===== src/rtl/multicycle_ctrl_fsm.sv =====
// Moore control FSM for a multicycle MIPS datapath over one shared instruction/data memory.
// Memory req/ready handshake with a stall timeout; outputs decode the state (plus mem_ready/zero/op where noted).
module multicycle_ctrl_fsm #(
  parameter int WAIT_LIMIT = 15,
  parameter int CNT_W      = 32
) (
  input  logic             clock,
  input  logic             reset_n,
  input  logic [5:0]       op,
  input  logic [5:0]       funct,
  input  logic             zero,
  input  logic             mem_ready,
  output logic             mem_req,
  output logic             mem_write,
  output logic             i_or_d,
  output logic             ir_write,
  output logic             pc_en,
  output logic [1:0]       pc_src,
  output logic             alu_src_a,
  output logic [1:0]       alu_src_b,
  output logic [2:0]       alu_control,
  output logic             reg_write,
  output logic             reg_dst,
  output logic             mem_to_reg,
  output logic             instr_retired,
  output logic             illegal_op,
  output logic             bus_error,
  output logic [CNT_W-1:0] retire_count
);

  localparam int WCW = (WAIT_LIMIT < 2) ? 1 : $clog2(WAIT_LIMIT + 1);
  localparam logic [WCW-1:0] LIM = WCW'(WAIT_LIMIT);

  localparam logic [5:0] OP_R    = 6'b000000;
  localparam logic [5:0] OP_LW   = 6'b100011;
  localparam logic [5:0] OP_SW   = 6'b101011;
  localparam logic [5:0] OP_ADDI = 6'b001000;
  localparam logic [5:0] OP_BEQ  = 6'b000100;
  localparam logic [5:0] OP_J    = 6'b000010;

  localparam logic [2:0] ALU_ADD = 3'b010;
  localparam logic [2:0] ALU_SUB = 3'b110;
  localparam logic [2:0] ALU_AND = 3'b000;
  localparam logic [2:0] ALU_OR  = 3'b001;
  localparam logic [2:0] ALU_SLT = 3'b111;

  typedef enum logic [3:0] {
    FETCH, DECODE, MEMADR, MEMRD, MEMWB, MEMWR,
    EXEC, ALUWB, ADDIEX, ADDIWB, BRANCH, JUMP
  } state_t;

  state_t         state;
  logic [WCW-1:0] wait_cnt;
  logic           mem_state;
  logic           timeout;
  logic           pc_write;
  logic           branch;

  assign mem_state = (state == FETCH) || (state == MEMRD) || (state == MEMWR);
  // With WAIT_LIMIT=0 the counter never leaves 0, so the limit term disables the timeout
  assign timeout   = (WAIT_LIMIT != 0) && mem_state && !mem_ready && (wait_cnt == LIM);

  always_comb begin
    mem_req       = 1'b0;
    mem_write     = 1'b0;
    i_or_d        = 1'b0;
    ir_write      = 1'b0;
    pc_write      = 1'b0;
    branch        = 1'b0;
    pc_src        = 2'b00;
    alu_src_a     = 1'b0;
    alu_src_b     = 2'b00;
    alu_control   = ALU_AND;
    reg_write     = 1'b0;
    reg_dst       = 1'b0;
    mem_to_reg    = 1'b0;
    instr_retired = 1'b0;
    illegal_op    = 1'b0;
    if (reset_n) begin
      case (state)
        FETCH: begin
          mem_req     = 1'b1;
          alu_src_b   = 2'b01;
          alu_control = ALU_ADD;
          ir_write    = mem_ready;
          pc_write    = mem_ready;
        end
        DECODE: begin
          alu_src_b   = 2'b11;
          alu_control = ALU_ADD;
          illegal_op  = !(op == OP_R || op == OP_LW || op == OP_SW ||
                          op == OP_ADDI || op == OP_BEQ || op == OP_J);
        end
        MEMADR, ADDIEX: begin
          alu_src_a   = 1'b1;
          alu_src_b   = 2'b10;
          alu_control = ALU_ADD;
        end
        MEMRD: begin
          mem_req = 1'b1;
          i_or_d  = 1'b1;
        end
        MEMWB: begin
          reg_write     = 1'b1;
          mem_to_reg    = 1'b1;
          instr_retired = 1'b1;
        end
        MEMWR: begin
          mem_req       = 1'b1;
          mem_write     = 1'b1;
          i_or_d        = 1'b1;
          instr_retired = mem_ready;
        end
        EXEC: begin
          alu_src_a = 1'b1;
          case (funct)
            6'b100000: alu_control = ALU_ADD;
            6'b100010: alu_control = ALU_SUB;
            6'b100100: alu_control = ALU_AND;
            6'b100101: alu_control = ALU_OR;
            6'b101010: alu_control = ALU_SLT;
            default:   alu_control = 3'b000;
          endcase
        end
        ALUWB: begin
          reg_write     = 1'b1;
          reg_dst       = 1'b1;
          instr_retired = 1'b1;
        end
        ADDIWB: begin
          reg_write     = 1'b1;
          instr_retired = 1'b1;
        end
        BRANCH: begin
          alu_src_a     = 1'b1;
          alu_control   = ALU_SUB;
          branch        = 1'b1;
          pc_src        = 2'b01;
          instr_retired = 1'b1;
        end
        JUMP: begin
          pc_write      = 1'b1;
          pc_src        = 2'b10;
          instr_retired = 1'b1;
        end
        default: ;
      endcase
    end
    bus_error = reset_n && timeout;
    pc_en     = pc_write | (branch & zero);
  end

  always_ff @(posedge clock) begin
    if (!reset_n) begin
      state        <= FETCH;
      wait_cnt     <= '0;
      retire_count <= '0;
    end else begin
      if (instr_retired)
        retire_count <= retire_count + CNT_W'(1);
      // Saturates at the limit; any completion, timeout or state change clears it
      if (mem_state && !mem_ready && wait_cnt != LIM)
        wait_cnt <= wait_cnt + WCW'(1);
      else
        wait_cnt <= '0;
      case (state)
        FETCH:  if (mem_ready) state <= DECODE;
        DECODE: begin
          case (op)
            OP_LW, OP_SW: state <= MEMADR;
            OP_R:         state <= EXEC;
            OP_ADDI:      state <= ADDIEX;
            OP_BEQ:       state <= BRANCH;
            OP_J:         state <= JUMP;
            default:      state <= FETCH;
          endcase
        end
        MEMADR: state <= (op == OP_LW) ? MEMRD : MEMWR;
        MEMRD: begin
          if (mem_ready)    state <= MEMWB;
          else if (timeout) state <= FETCH;
        end
        MEMWR:  if (mem_ready || timeout) state <= FETCH;
        EXEC:   state <= ALUWB;
        ADDIEX: state <= ADDIWB;
        default: state <= FETCH;
      endcase
    end
  end

endmodule


===== config.mk =====
export PLATFORM = ihp-sg13g2
export DESIGN_NAME = multicycle_ctrl_fsm
export DESIGN_NICKNAME = d
export VERILOG_FILES = /design/src/rtl/multicycle_ctrl_fsm.sv
export SDC_FILE = /design/constraint.sdc
export NUM_CORES = 1
export LEC_CHECK = 0
export BUFFER_PORTS_ARGS = -buffer_cell sg13g2_buf_2
export CORE_MARGIN = 25
export CORE_UTILIZATION = 55
export DETAILED_ROUTE_END_ITERATION = 7
export PLACE_DENSITY = 0.82
export SKIP_CTS_REPAIR_TIMING = 1
export SLEW_MARGIN = 30
export SYNTH_ARGS = -nofsm -noshare
export SYNTH_HDL_FRONTEND = slang
export SYNTH_SLANG_ARGS = --single-unit
export TNS_END_PERCENT = 10

===== constraint.sdc =====
create_clock -name clock -period 2 [get_ports clock]
set_input_delay 0 -clock clock [delete_from_list [all_inputs] [get_ports clock]]
set_output_delay 0 -clock clock [all_outputs]
set_load 0.1 [all_outputs]

======== Word-level counts from Yosys, hierarchy flattened ========
Cells that the tools add are included.
cells by class
  add/sub/neg operators ................... 2
  multipliers ............................. 0
  div/mod/pow operators ................... 0
  $lt $le $gt $ge ......................... 0
  eq/ne operators ......................... 25
  shifts and indexed selects .............. 0
  muxes and demuxes ....................... 38
  bitwise gates (word level) .............. 2
  reduce and logical (&&, ||, !) cells .... 26
operators with widths
  kind                                                  count
  equality test 6 bit (second input constant)           6
  adder 32 x 1 -> 32 bit (second input constant)        1
  one-hot mux 4 bit (7 select lines)                    1
  two-way mux 1 bit                                     22
  equality test 4 bit (second input constant)           5
  one-hot mux 4 bit (5 select lines)                    1
  equality test 4 x 3 -> 1 bit (second input constant)  4
  two-way mux 4 bit                                     4
  one-hot mux 3 bit (4 select lines)                    1
  one-hot mux 3 bit (3 select lines)                    1
  equality test 4 x 2 -> 1 bit (second input constant)  2
  logical OR 1 bit                                      8
  OR reduction 4 bit                                    2
  equality test 6 x 2 -> 1 bit (second input constant)  1
  equality test 6 x 3 -> 1 bit (second input constant)  1
  equality test 6 x 4 -> 1 bit (second input constant)  1
  zero test 6 bit                                       1
  two-way mux 3 bit                                     2
  one-hot mux 2 bit (3 select lines)                    1
  OR reduction 2 bit                                    3
  OR reduction 3 bit                                    2
  OR reduction 5 bit                                    1
  adder 4 x 1 -> 4 bit (second input constant)          1
  equality test 4 x 1 -> 1 bit (second input constant)  1
  other kinds (14)                                      20
storage, ports and cells
  register bits after elaboration ......... 40
  bits in latches ......................... 0
  RAM bits ................................ 0
  bits in read-only memories .............. 0
  input port bits ......................... 16
  output and inout bits ................... 51
  logic and storage cells ................. 96
  memories ................................ 0

======== Depth between registers and ports, before layout ========
Gate-level depths: netlist of the first run.
  depth after elaboration ................. 9
  mapped depth ............................ 8
  gate-level depth less buffers ........... 5

======== Worst setup path before layout of the first run ========
No wires, ideal clock.
  path type ............................... register -> output
  start ................................... register state[2]
  end ..................................... output port bus_error
  data arrival time ....................... 2.195 ns
  data required time ...................... 2.000 ns
  slack ................................... -0.195 ns
  stages on the path, launching flop included .. 7
  buffers on the path ..................... 1
  cells stage by stage .................... dfrbpq_1 buf_1 nor2_1 nand2_1 a21oi_1 nand2b_1 nor2_1
between the ends
  cells in the longest elaborated chain, start to end .. 6
  elaborated cells between the ends (all ways) .. 8
  those cells by class .................... 2 x eq/ne; 6 x reduce/logical
ends and longest elaborated chain
  what                                                                    RTL line  RTL
  from (decl)                                                             52        state_t state;
  from (signal assigned)                                                  178       MEMADR: state <= (op == OP_LW) ? MEMRD : MEMWR;
  equality test 4 x 2 -> 1 bit / zero test 4 bit (equally long branches)  59        assign mem_state = (state == FETCH) || (state == MEMRD) || (state == MEMWR);
  logical OR 1 bit                                                        59
  logical OR 1 bit *                                                      59
  logical AND 1 bit * (2 in series)                                       61        assign timeout = (WAIT_LIMIT != 0) && mem_state && !mem_ready && (wait_cnt == LIM);
  logical AND 1 bit *                                                     149       bus_error = reset_n && timeout;
  to (decl)                                                               27        output logic bus_error,
Every way passes the cells marked *; elsewhere a longest branch is shown, timed or not.

======== Worst setup path in the final report of the first run ========
  start ................................... register state[2]
  end ..................................... output port alu_control[2]
between the ends
  cells in the longest elaborated chain, start to end .. 4
  elaborated cells between the ends (all ways) .. 9
  those cells by class .................... 5 x eq/ne; 2 x mux; 2 x reduce/logical
ends and longest elaborated chain
  what                                                        RTL line  RTL
  equality test 4 x 1 -> 1 bit, or another cell as far along  80        case (state)
  OR reduction 4 bit (no line)                                --
  one-hot mux 3 bit (3 select lines) *                        80
  two-way mux 3 bit *                                         79        if (reset_n) begin
  to (decl)                                                   21        output logic [2:0] alu_control,
Marked as above.

==> results.md, run 1 <==
* Slew @ Worst Pin at ~0.49 ns
* Crit-path most repeated cell: buf_1
* Sequential element share of the synthesized area at between 40% and 50%
* Post-synth top flop: dfrbpq_1
* Dpl hpwl at ~8 mm
* Drt wl/cell at around 23 microns
* Achievable frequency at approximately 570 MHz
* Die Ht at 140.6 microns
* Crit path max-delay family: buffers and inverters
* Vias/cell at slightly below 6
* Site Rows at 23
* Crit start category: flip-flop
* Pins over their slew limit at 0
* Kind of critical path: flip-flop to output pin
* Clock Tree Buf Depth at 2
* Worst path bufs/invs at 4
* WL final at 9.915 mm
* H-tree level count at 3
* Tap cells at 0
* Hold WC Path Type: input pin to flip-flop
* Final ANT Viol Nets at 0
* Die area at about 20000 sq um
* Flop pwr share at roughly 67%
* Net Sw Power at between 300 and 400 uW
* Metal3 Track Usage GR at about 11%
* Metal4 usage at 0%
* Final RePlAce weighted congestion at approximately 0.55
* Distinct cells, synth at 29
* Clk pin slew, worst setup/hold paths at 0.04 ns
* Comb power frac at a little under an eighth
* Worst path arrival time at between 1.5 and 2 ns
* Most common cell after layout, fill and taps aside: buf_2
* # fillers at between 400 and 500
* CP max-delay cell: dfrbpq_1
* Fin area at 5585 sq um
* YS warnings at 1
* Status: complete, no violations
* Syn Area/Cell at ~15 sq um
* Util after Layout at 71.56%
* Largest net degree at the start of global routing at 9
* Clock sinks at 40
* Clock Skews at approximately 0.0033 ns
* Max-fanout violation count at 0
* Synth Instances at 306
* Fin Hold WS at between 0.06 and 0.07 ns
* Tmin final at around 1.8 ns
* CTS tree: done
* Setup Viol. Count Final at 0
* Gr ovfl total at 0
* Max-cap violations at 0
* CP max stage delay at around 0.24 ns
* Vias in the first global route at ~2.5k
* CTS Root Cell: buf_4
* Worst IR drop on VDD at approximately 2.1 mV
* Remaining DRCs at 0
* Required time worst endpoint at around 2.0 ns
* Via count at approximately 2.5k
* Leakage at 158.9 nW
* Worst relative slew slack at roughly four fifths
* Initial DRC count at 180
* Yosys reg bits at 40
* Switching Share at about a fifth
* Initial DRT Pass Iterations at 4
* Internal cell power at 1.307 mW
* Final setup TNS at 0 ns
* Final net count at about 450
* Initial antenna violation count at 0
* Mapped cell area at 4516 sq um
* Worst-path maximum fanout at 6
* Number of CTS-inserted buffers at 9
* Worst skew pair latency at about 0.22 ns
* CP Capture Type: output pin
* Initial Util at 57.87%
* Fin. Hold Viols at 0
* Metal2 Usage GRT at 17.58%
* Placed cell areas at ~5400 sq um
* Most frequent cells in the layout: 66 x buf_2, 54 x nor2_1, 40 x dfrbpq_1, 40 x tiehi, 25 x nand4_1
* First-pass GRT wire length at roughly 16 mm
* Pwr dens at 292.1 nW/um^2
* Diodes inserted at 0
* Layout cell share with drive strength beyond 1 at roughly 18%
* Die Width at between 100 and 150 microns
* Clock share of power at between 20% and 30%
* GRT Max-Usage Layer: Metal2
* PortBufs at 66
* Crit path cell chain: buf_1, buf_1, inv_1, nor2_1, and4_1, nand4_1, nand2b_1, buf_2
* Total track usage at under 10%
* Core area at 7804 sq um
* P&R area growth vs syn at 23.66%
* Period utilization at around 88%
* Ports at 67
* RSZ-0062 raised after global routing: no
synth_stat cells, types with 7 or more instances:
master / number / area share [%]
a21oi_1: 15 / 3.0
buf_1: 9 / 1.4
dfrbpq_1: 40 / 43
inv_1: 18 / 2.2
nand2_1: 21 / 3.4
nand3_1: 18 / 3.6
nand4_1: 25 / 6.0
nor2_1: 55 / 8.8
nor3_1: 7 / 1.4
nor4_1: 11 / 2.7
o21ai_1: 12 / 2.4
xnor2_1: 11 / 3.5
xor2_1: 21 / 6.7
worst paths after layout:
kind	cells past startpoint	from	to	slack, ns
hold reg to reg	1	wait_cnt[0]	wait_cnt[0]	0.32
setup reg to reg	6	retire_count[2]	retire_count[29]	0.42
setup / recovery	8	state[2]	alu_control[2]	0.25
hold / removal	4	op[4]	state[1]	0.06
registers in the layout, summed over array words and instances, names as in the netlist:
signal and cells:
retire_count 32, state 4, wait_cnt 4
cells by family after synthesis:
logic type	count (synthesis)	synth area share (%)
AOI/OAI and AO/OA	34	7.472
other	1	0.1607
xor gates and xnor gates	32	10.29
DFF	40	43.39
buffers and inverters	31	4.741
and+or+nand+nor	168	33.95
power by group through the flow:
stage | Combinational [mW] | Sequential [mW] | Clock, mW
floorplan | 0.137 | 1.11 | 0
global placement | 0.190 | 1.11 | 0
detailed placement | 0.192 | 1.11 | 0
CTS | 0.193 | 1.10 | 0.349
global route | 0.212 | 1.10 | 0.382
finish | 0.196 | 1.10 | 0.336
per-layer routing:
metal | vias to the layer above | part of all wire (%) | wire, microns
Metal1 | 1297 | - | -
Metal5 | - | 0.17 | 17
Metal2 | 1132 | 52 | 5142
Metal3 | 59 | 45 | 4460
Metal4 | 2 | 3.0 | 294
worst min-delay path, cell delays in order:
cell	delay, ns
buf_2	0.07
nor4_1	0.05
a21oi_1	0.06
o21ai_1	0.07
area by class of cell:
type	instances	area [sq um]	share of cell area (%)
Clock buffer	9	130.6	2.339
Inverter	18	97.98	1.754
Multi-Input combinational cell	234	2339	41.88
Sequential cell	40	1960	35.09
Tie cell	40	290.3	5.198
Timing Repair Buffer	88	767.5	13.74
per-stage QoR:
stage                     power, mW  instances  worst slack [ns]
final                         1.631        429            0.2491
after global routing          1.693        429           0.07822
after CTS                     1.640        428            0.2551
after detailed placement      1.304        419            0.4502
after global placement        1.301        419            0.5350
after floorplan               1.251        345           0.05398
Note: power is estimated with default switching activity, not from simulation.
==> inputs of run 2 (changes only) <==
Settings changed: REMOVE_ABC_BUFFERS set to 1.
==> run 2 against run 1 <==
Compared with the run above:
- sequential share of layout area increased by 0.22 points
- non-clock buffer count decreased by 3
- final cell count decreased by 0.70%
- die area unchanged
- utilization decreased by 0.44 points
- via count decreased by 2.2%
- clock power decreased by 2%
- critical path depth decreased by 2
- hold slack about the same
- largest power group unchanged
==> results.md, run 2 (synthesized netlist as in run 1, its figures left out) <==
* Largest net degree at the start of global routing at 9
* Biggest regs: retire_count x32, state x4, wait_cnt x4
* Total Power at between 1.5 and 2 mW
* Vias/cell at approximately 5.7
* Ports at 67
* Via count at ~2.4k
* Diodes inserted at 0
* Status: complete, no violations
* Max-cap violations at 0
* P&R area growth vs syn at 22.90%
* Leakage at roughly 160 nW
* Max reg flops at 32
* Period utilization at about 87%
* Switching Share at 19.55%
* Final ANT Viol Nets at 0
* Routed Metal2 length at 4.945 mm
* Internal cell power at approximately 1.3 mW
* Worst skew pair latency at roughly 0.22 ns
* Clk pin slew, worst setup/hold paths at about 0.040 ns
* Metal4 Wirelength at 357 microns
* Die area at between 15000 and 20000 sq um
* Kind of critical path: flip-flop to output pin
* Initial DRT Pass Iterations at 4
* Worst relative slew slack at between 80% and 90%
* Layout cell share with drive strength beyond 1 at 18.31%
* Comb power frac at roughly an eighth
* PortBufs at 66
* Die Width at 140.6 microns
* Hold WC Path Type: input pin to flip-flop
* Crit path cell chain: xnor2_1, a221oi_1, buf_1, buf_1, and2_1, buf_2
* Worst IR drop on VDD at roughly 3.5 mV
* CTS Root Cell: buf_4
* Required time worst endpoint at roughly 2.0 ns
* Flop pwr share at approximately two thirds
* Reg2reg setup slack at around 0.4 ns
* CP max stage delay at a little over 0.4 ns
* Clock sinks at 40
* Non-filler cells, final at roughly 430
* Tap cells at 0
* Final RePlAce weighted congestion at approximately 0.53
* Tmin final at roughly 1.7 ns
* Dpl hpwl at just under 8 mm
* Drt wl/cell at roughly 22 microns
* Gr ovfl total at 0
* Crit-path most repeated cell: buf_1
* Final setup TNS at 0 ns
* Vias in the first global route at roughly 2.5k
* Max-fanout violation count at 0
* Fin. Hold Viols at 0
* Initial Util at between 50% and 60%
* Core area at between 7000 and 8000 sq um
* Reg-to-reg startpoint: retire_count[0]
* Die Ht at around 140 microns
* Pins over their slew limit at 0
* RSZ-0062 raised after global routing: no
* Most common cell after layout, fill and taps aside: buf_2
* Site Rows at 23
* Achievable frequency at 577.3 MHz
* Hold Crit Depth at 4
* Clock Tree Buf Depth at 2
* Worst-path maximum fanout at 8
* Clock share of power at between 20% and 30%
* Placed cells at around 420
* Metal3 wire length at 4.167 mm
* H-tree level count at 3
* RR Endpoint: retire_count[24]
* Total track usage at under 10%
* CTS tree: done
* Hold Startpoint: op[2]
* Clock Skews at 0.001248 ns
* Pwr dens at 292.5 nW/um^2
* R2r worst-path depth at 6
* First-pass GRT wire length at between 15 and 20 mm
* Crit start category: flip-flop
* Most frequent cells in the layout: 66 x buf_2, 55 x nor2_1, 40 x dfrbpq_1, 40 x tiehi, 25 x nand4_1
* Net Sw Power at 317.4 uW
* Most flop-heavy register: retire_count
* Initial antenna violation count at 0
* Remaining DRCs at 0
* Worst path arrival time at around 1.7 ns
* Number of CTS-inserted buffers at 9
* CP Capture Type: output pin
* Highest routed layer: Metal4
* Final net count at between 400 and 500
* Hold worst-path end: state[3]
* Initial DRC count at ~190
* CP max-delay cell: a221oi_1
* Setup Viol. Count Final at 0
* Slew @ Worst Pin at ~0.44 ns
* WL final at between 9 and 10 mm
-- run 2: per-stage QoR --
stage	hold slack (ns)	area [sq um]	utilization [%]	worst slack [ns]
after CTS	0.05269	5550	71.12	0.2863
after floorplan	0.08500	4683	-	-0.1600
after global placement	0.2862	5420	69.45	0.5369
after global routing	0.06249	5550	71.12	0.1367
final	0.06280	5550	71.12	0.2677
after detailed placement	0.2902	5420	69.45	0.4689
-- run 2: cell type report --
class	count	area, sq um
sequential	40	1960
tie	40	290.3
timing repair buffer	85	736.6
clock buffer	9	130.6
fill	392	2253
multi-input combinational	234	2335
inverter	18	97.98
-- run 2: worst max-delay path by stage --
stage | from | slack [ns] | to
2_1_floorplan | state[1] | -0.16 | bus_error
3_3_place_gp | retire_count[0] | 0.54 | retire_count[29]
3_5_place_dp | retire_count[0] | 0.47 | retire_count[24]
5_1_grt | state[2] | 0.14 | alu_control[1]
4_1_cts | state[1] | 0.29 | instr_retired
6_report | state[1] | 0.27 | instr_retired
-- run 2: metal layers --
layer / vias to the layer above / track usage [%]
Metal1: 1296 / -
Metal2: 1082 / 17.70
Metal4: 0 / 0.1648
Metal3: 56 / 10.15
Metal5: - / 0
-- run 2: power by group through the flow --
stage	Sequential (mW)	Clock, mW	Combinational, mW
global route	1.10	0.374	0.211
CTS	1.10	0.342	0.193
floorplan	1.12	0	0.124
detailed placement	1.11	0	0.193
finish	1.10	0.330	0.195
global placement	1.11	0	0.191
-- run 2: critical path: cells and delay by family, from the launching register on --
family          cells  cell delay [ns]
simple gates        1             0.10
compound gates      1             0.41
xor+xnor            1             0.12
flops               1             0.27
buf+inv             3             0.61
==> inputs of run 3 (changes only) <==
--- a/config.mk
+++ b/config.mk
@@ -10,4 +10,5 @@
 export CORE_UTILIZATION = 55
 export DETAILED_ROUTE_END_ITERATION = 7
+export MAX_ROUTING_LAYER = Metal4
 export PLACE_DENSITY = 0.82
 export REMOVE_ABC_BUFFERS = 1
==> constraint.sdc (replaced) <==
create_clock -name clock -period 2 [get_ports clock]
set_input_delay 0.4 -clock clock [delete_from_list [all_inputs] [get_ports clock]]
set_output_delay 0.4 -clock clock [all_outputs]
set_load 0.1 [all_outputs]
==> run 3 against run 2 <==
Compared with the run above:
- fmax shrank 5.9%
- register-to-register slack worse by 0.05 ns
- combinational power barely moved
- clock power about the same
- largest power group unchanged
==> results.md, run 3 (synthesized netlist as in run 1, its figures left out) <==
* Max-fanout violation count at 0
* Max reg flops at 32
* Hold worst-path end: wait_cnt[0]
* Net Sw Power at ~320 uW
* Leakage at 159.6 nW
* Max-cap violations at 0
* Vias in the first global route at between 2k and 2.5k
* Initial DRT Pass Iterations at 4
* R2r worst-path depth at 8
* CTS Root Cell: buf_4
* Tap cells at 0
* Setup Viol. Count Final at 0
* Fin Hold WS at about 0.31 ns
* Comb power frac at between 10% and 20%
* Status: complete, no violations
* First-pass GRT wire length at 14.90 mm
* Reg2reg setup slack at roughly 0.36 ns
* Remaining DRCs at 0
* Vias/cell at about 5.7
* Period utilization at between 90 and 100%
* H-tree level count at 3
* Diodes inserted at 0
* Kind of critical path: flip-flop to output pin
* Required time worst endpoint at ~1.6 ns
* Worst skew pair latency at between 0.2 and 0.25 ns
* Worst relative slew slack at 86.94%
* Worst IR drop on VDD at 1.465 mV
* Most flop-heavy register: retire_count
* Ports at 67
* Clock share of power at 20.3%
* Die area at 19770 sq um
* Drt wl/cell at between 20 and 25 microns
* Most frequent cells in the layout: 65 x buf_2, 54 x nor2_1, 40 x dfrbpq_1, 40 x tiehi, 25 x nand4_1
* Number of CTS-inserted buffers at 9
* RR Endpoint: retire_count[8]
* Final ANT Viol Nets at 0
* Biggest regs: retire_count x32, state x4, wait_cnt x4
* Final net count at approximately 440
* Initial Util at between 50% and 60%
* CP Capture Type: output pin
* Hold Startpoint: wait_cnt[0]
* Flop pwr share at between 60% and 70%
* Fin. Hold Viols at 0
* PortBufs at between 60 and 70
* Largest net degree at the start of global routing at 9
* Pins over their slew limit at 0
* Dpl hpwl at 7.712 mm
* Slew @ Worst Pin at 0.3274 ns
* Worst path arrival time at 1.44 ns
* Total track usage at under 10%
* Internal cell power at ~1.3 mW
* Hold WC Path Type: flip-flop to flip-flop
* WL final at between 9 and 10 mm
* Pwr dens at around 300 nW/um^2
* Switching Share at 19.58%
* Util after Layout at ~71%
* Worst-path maximum fanout at 6
* Crit start category: flip-flop
* Initial DRC count at 210
* Clock sinks at 40
* Reg-to-reg startpoint: state[0]
* Gr ovfl total at 0
* Tmin final at approximately 1.8 ns
* Clock Tree Buf Depth at 2
* Site Rows at 23
* Final RePlAce weighted congestion at roughly 0.65
* Die Width at between 100 and 150 microns
* Core area at 7804 sq um
* Clock Skews at approximately 0.0042 ns
* Hold Crit Depth at 1
* Clk pin slew, worst setup/hold paths at ~0.04 ns
* CTS tree: done
* Initial antenna violation count at 0
* Via count at between 2k and 2.5k
* Achievable frequency at approximately 540 MHz
* RSZ-0062 raised after global routing: no
* Layout cell share with drive strength beyond 1 at a little under a fifth
* Die Ht at 140.6 microns
* P&R area growth vs syn at 23.46%
* Most common cell after layout, fill and taps aside: buf_2
-- run 3: cell types whose count changed in the layout (fill, tap and decap cells not counted) --
cell and change:
buf_1 -1, buf_2 -1, buf_4 +1, buf_8 +1, nor2_1 -1, nor2_2 +1
-- run 3: worst max-delay path by stage --
| stage | startpoint | endpoint | slack [ns] | cells after the start |
|---|---|---|---|---|
| floorplan | state[1] | bus_error | -0.56 | 5 |
| global placement | op[1] | illegal_op | 0.36 | 6 |
| detailed placement | mem_ready | retire_count[8] | 0.34 | 8 |
| CTS | state[1] | bus_error | 0.11 | 7 |
| global route | state[1] | bus_error | 0.04 | 7 |
| finish | state[2] | alu_control[2] | 0.16 | 6 |
-- run 3: layer usage --
| metal | GRT usage (%) | vias to the layer above | routed length (microns) |
|---|---|---|---|
| Metal1 | - | 1296 | - |
| Metal2 | 17.47 | 1058 | 5051 |
| Metal3 | 10.02 | 58 | 4085 |
| Metal4 | 0 | 0 | 280 |
| Metal5 | - | - | 0 |
-- run 3: final cells by class --
class	count	area, sq um
multi-input combinational	234	2339
fill	398	2228
sequential	40	1960
timing repair buffer	85	758.4
tie	40	290.3
clock buffer	9	130.6
inverter	18	97.98
-- run 3: per-stage QoR --
step	total power, mW	std cells	TNS, ns	area [sq um]	worst slack (ns)
finish	1.625	426	0	5576	0.1591
global route	1.685	426	0	5576	0.03547
CTS	1.635	426	0	5567	0.1086
detailed placement	1.304	417	0	5436	0.3359
global placement	1.302	417	0	5436	0.3620
floorplan	1.244	332	-2.403	4683	-0.5600
-- run 3: power by group through the flow --
stage          logic (mW)  clock network (mW)  registers, mW
2_1_floorplan       0.124                   0           1.12
3_3_place_gp        0.189                   0           1.11
3_5_place_dp        0.191                   0           1.11
4_1_cts             0.192               0.343           1.10
5_1_grt             0.210               0.374           1.10
6_report            0.194               0.330           1.10
-- run 3: critical path, stage by stage, from the launching register on --
cell	delay (ns)
dfrbpq_1	0.24
inv_1	0.12
nor2_1	0.21
and4_1	0.24
nand4_1	0.13
nand2b_1	0.06
buf_2	0.22
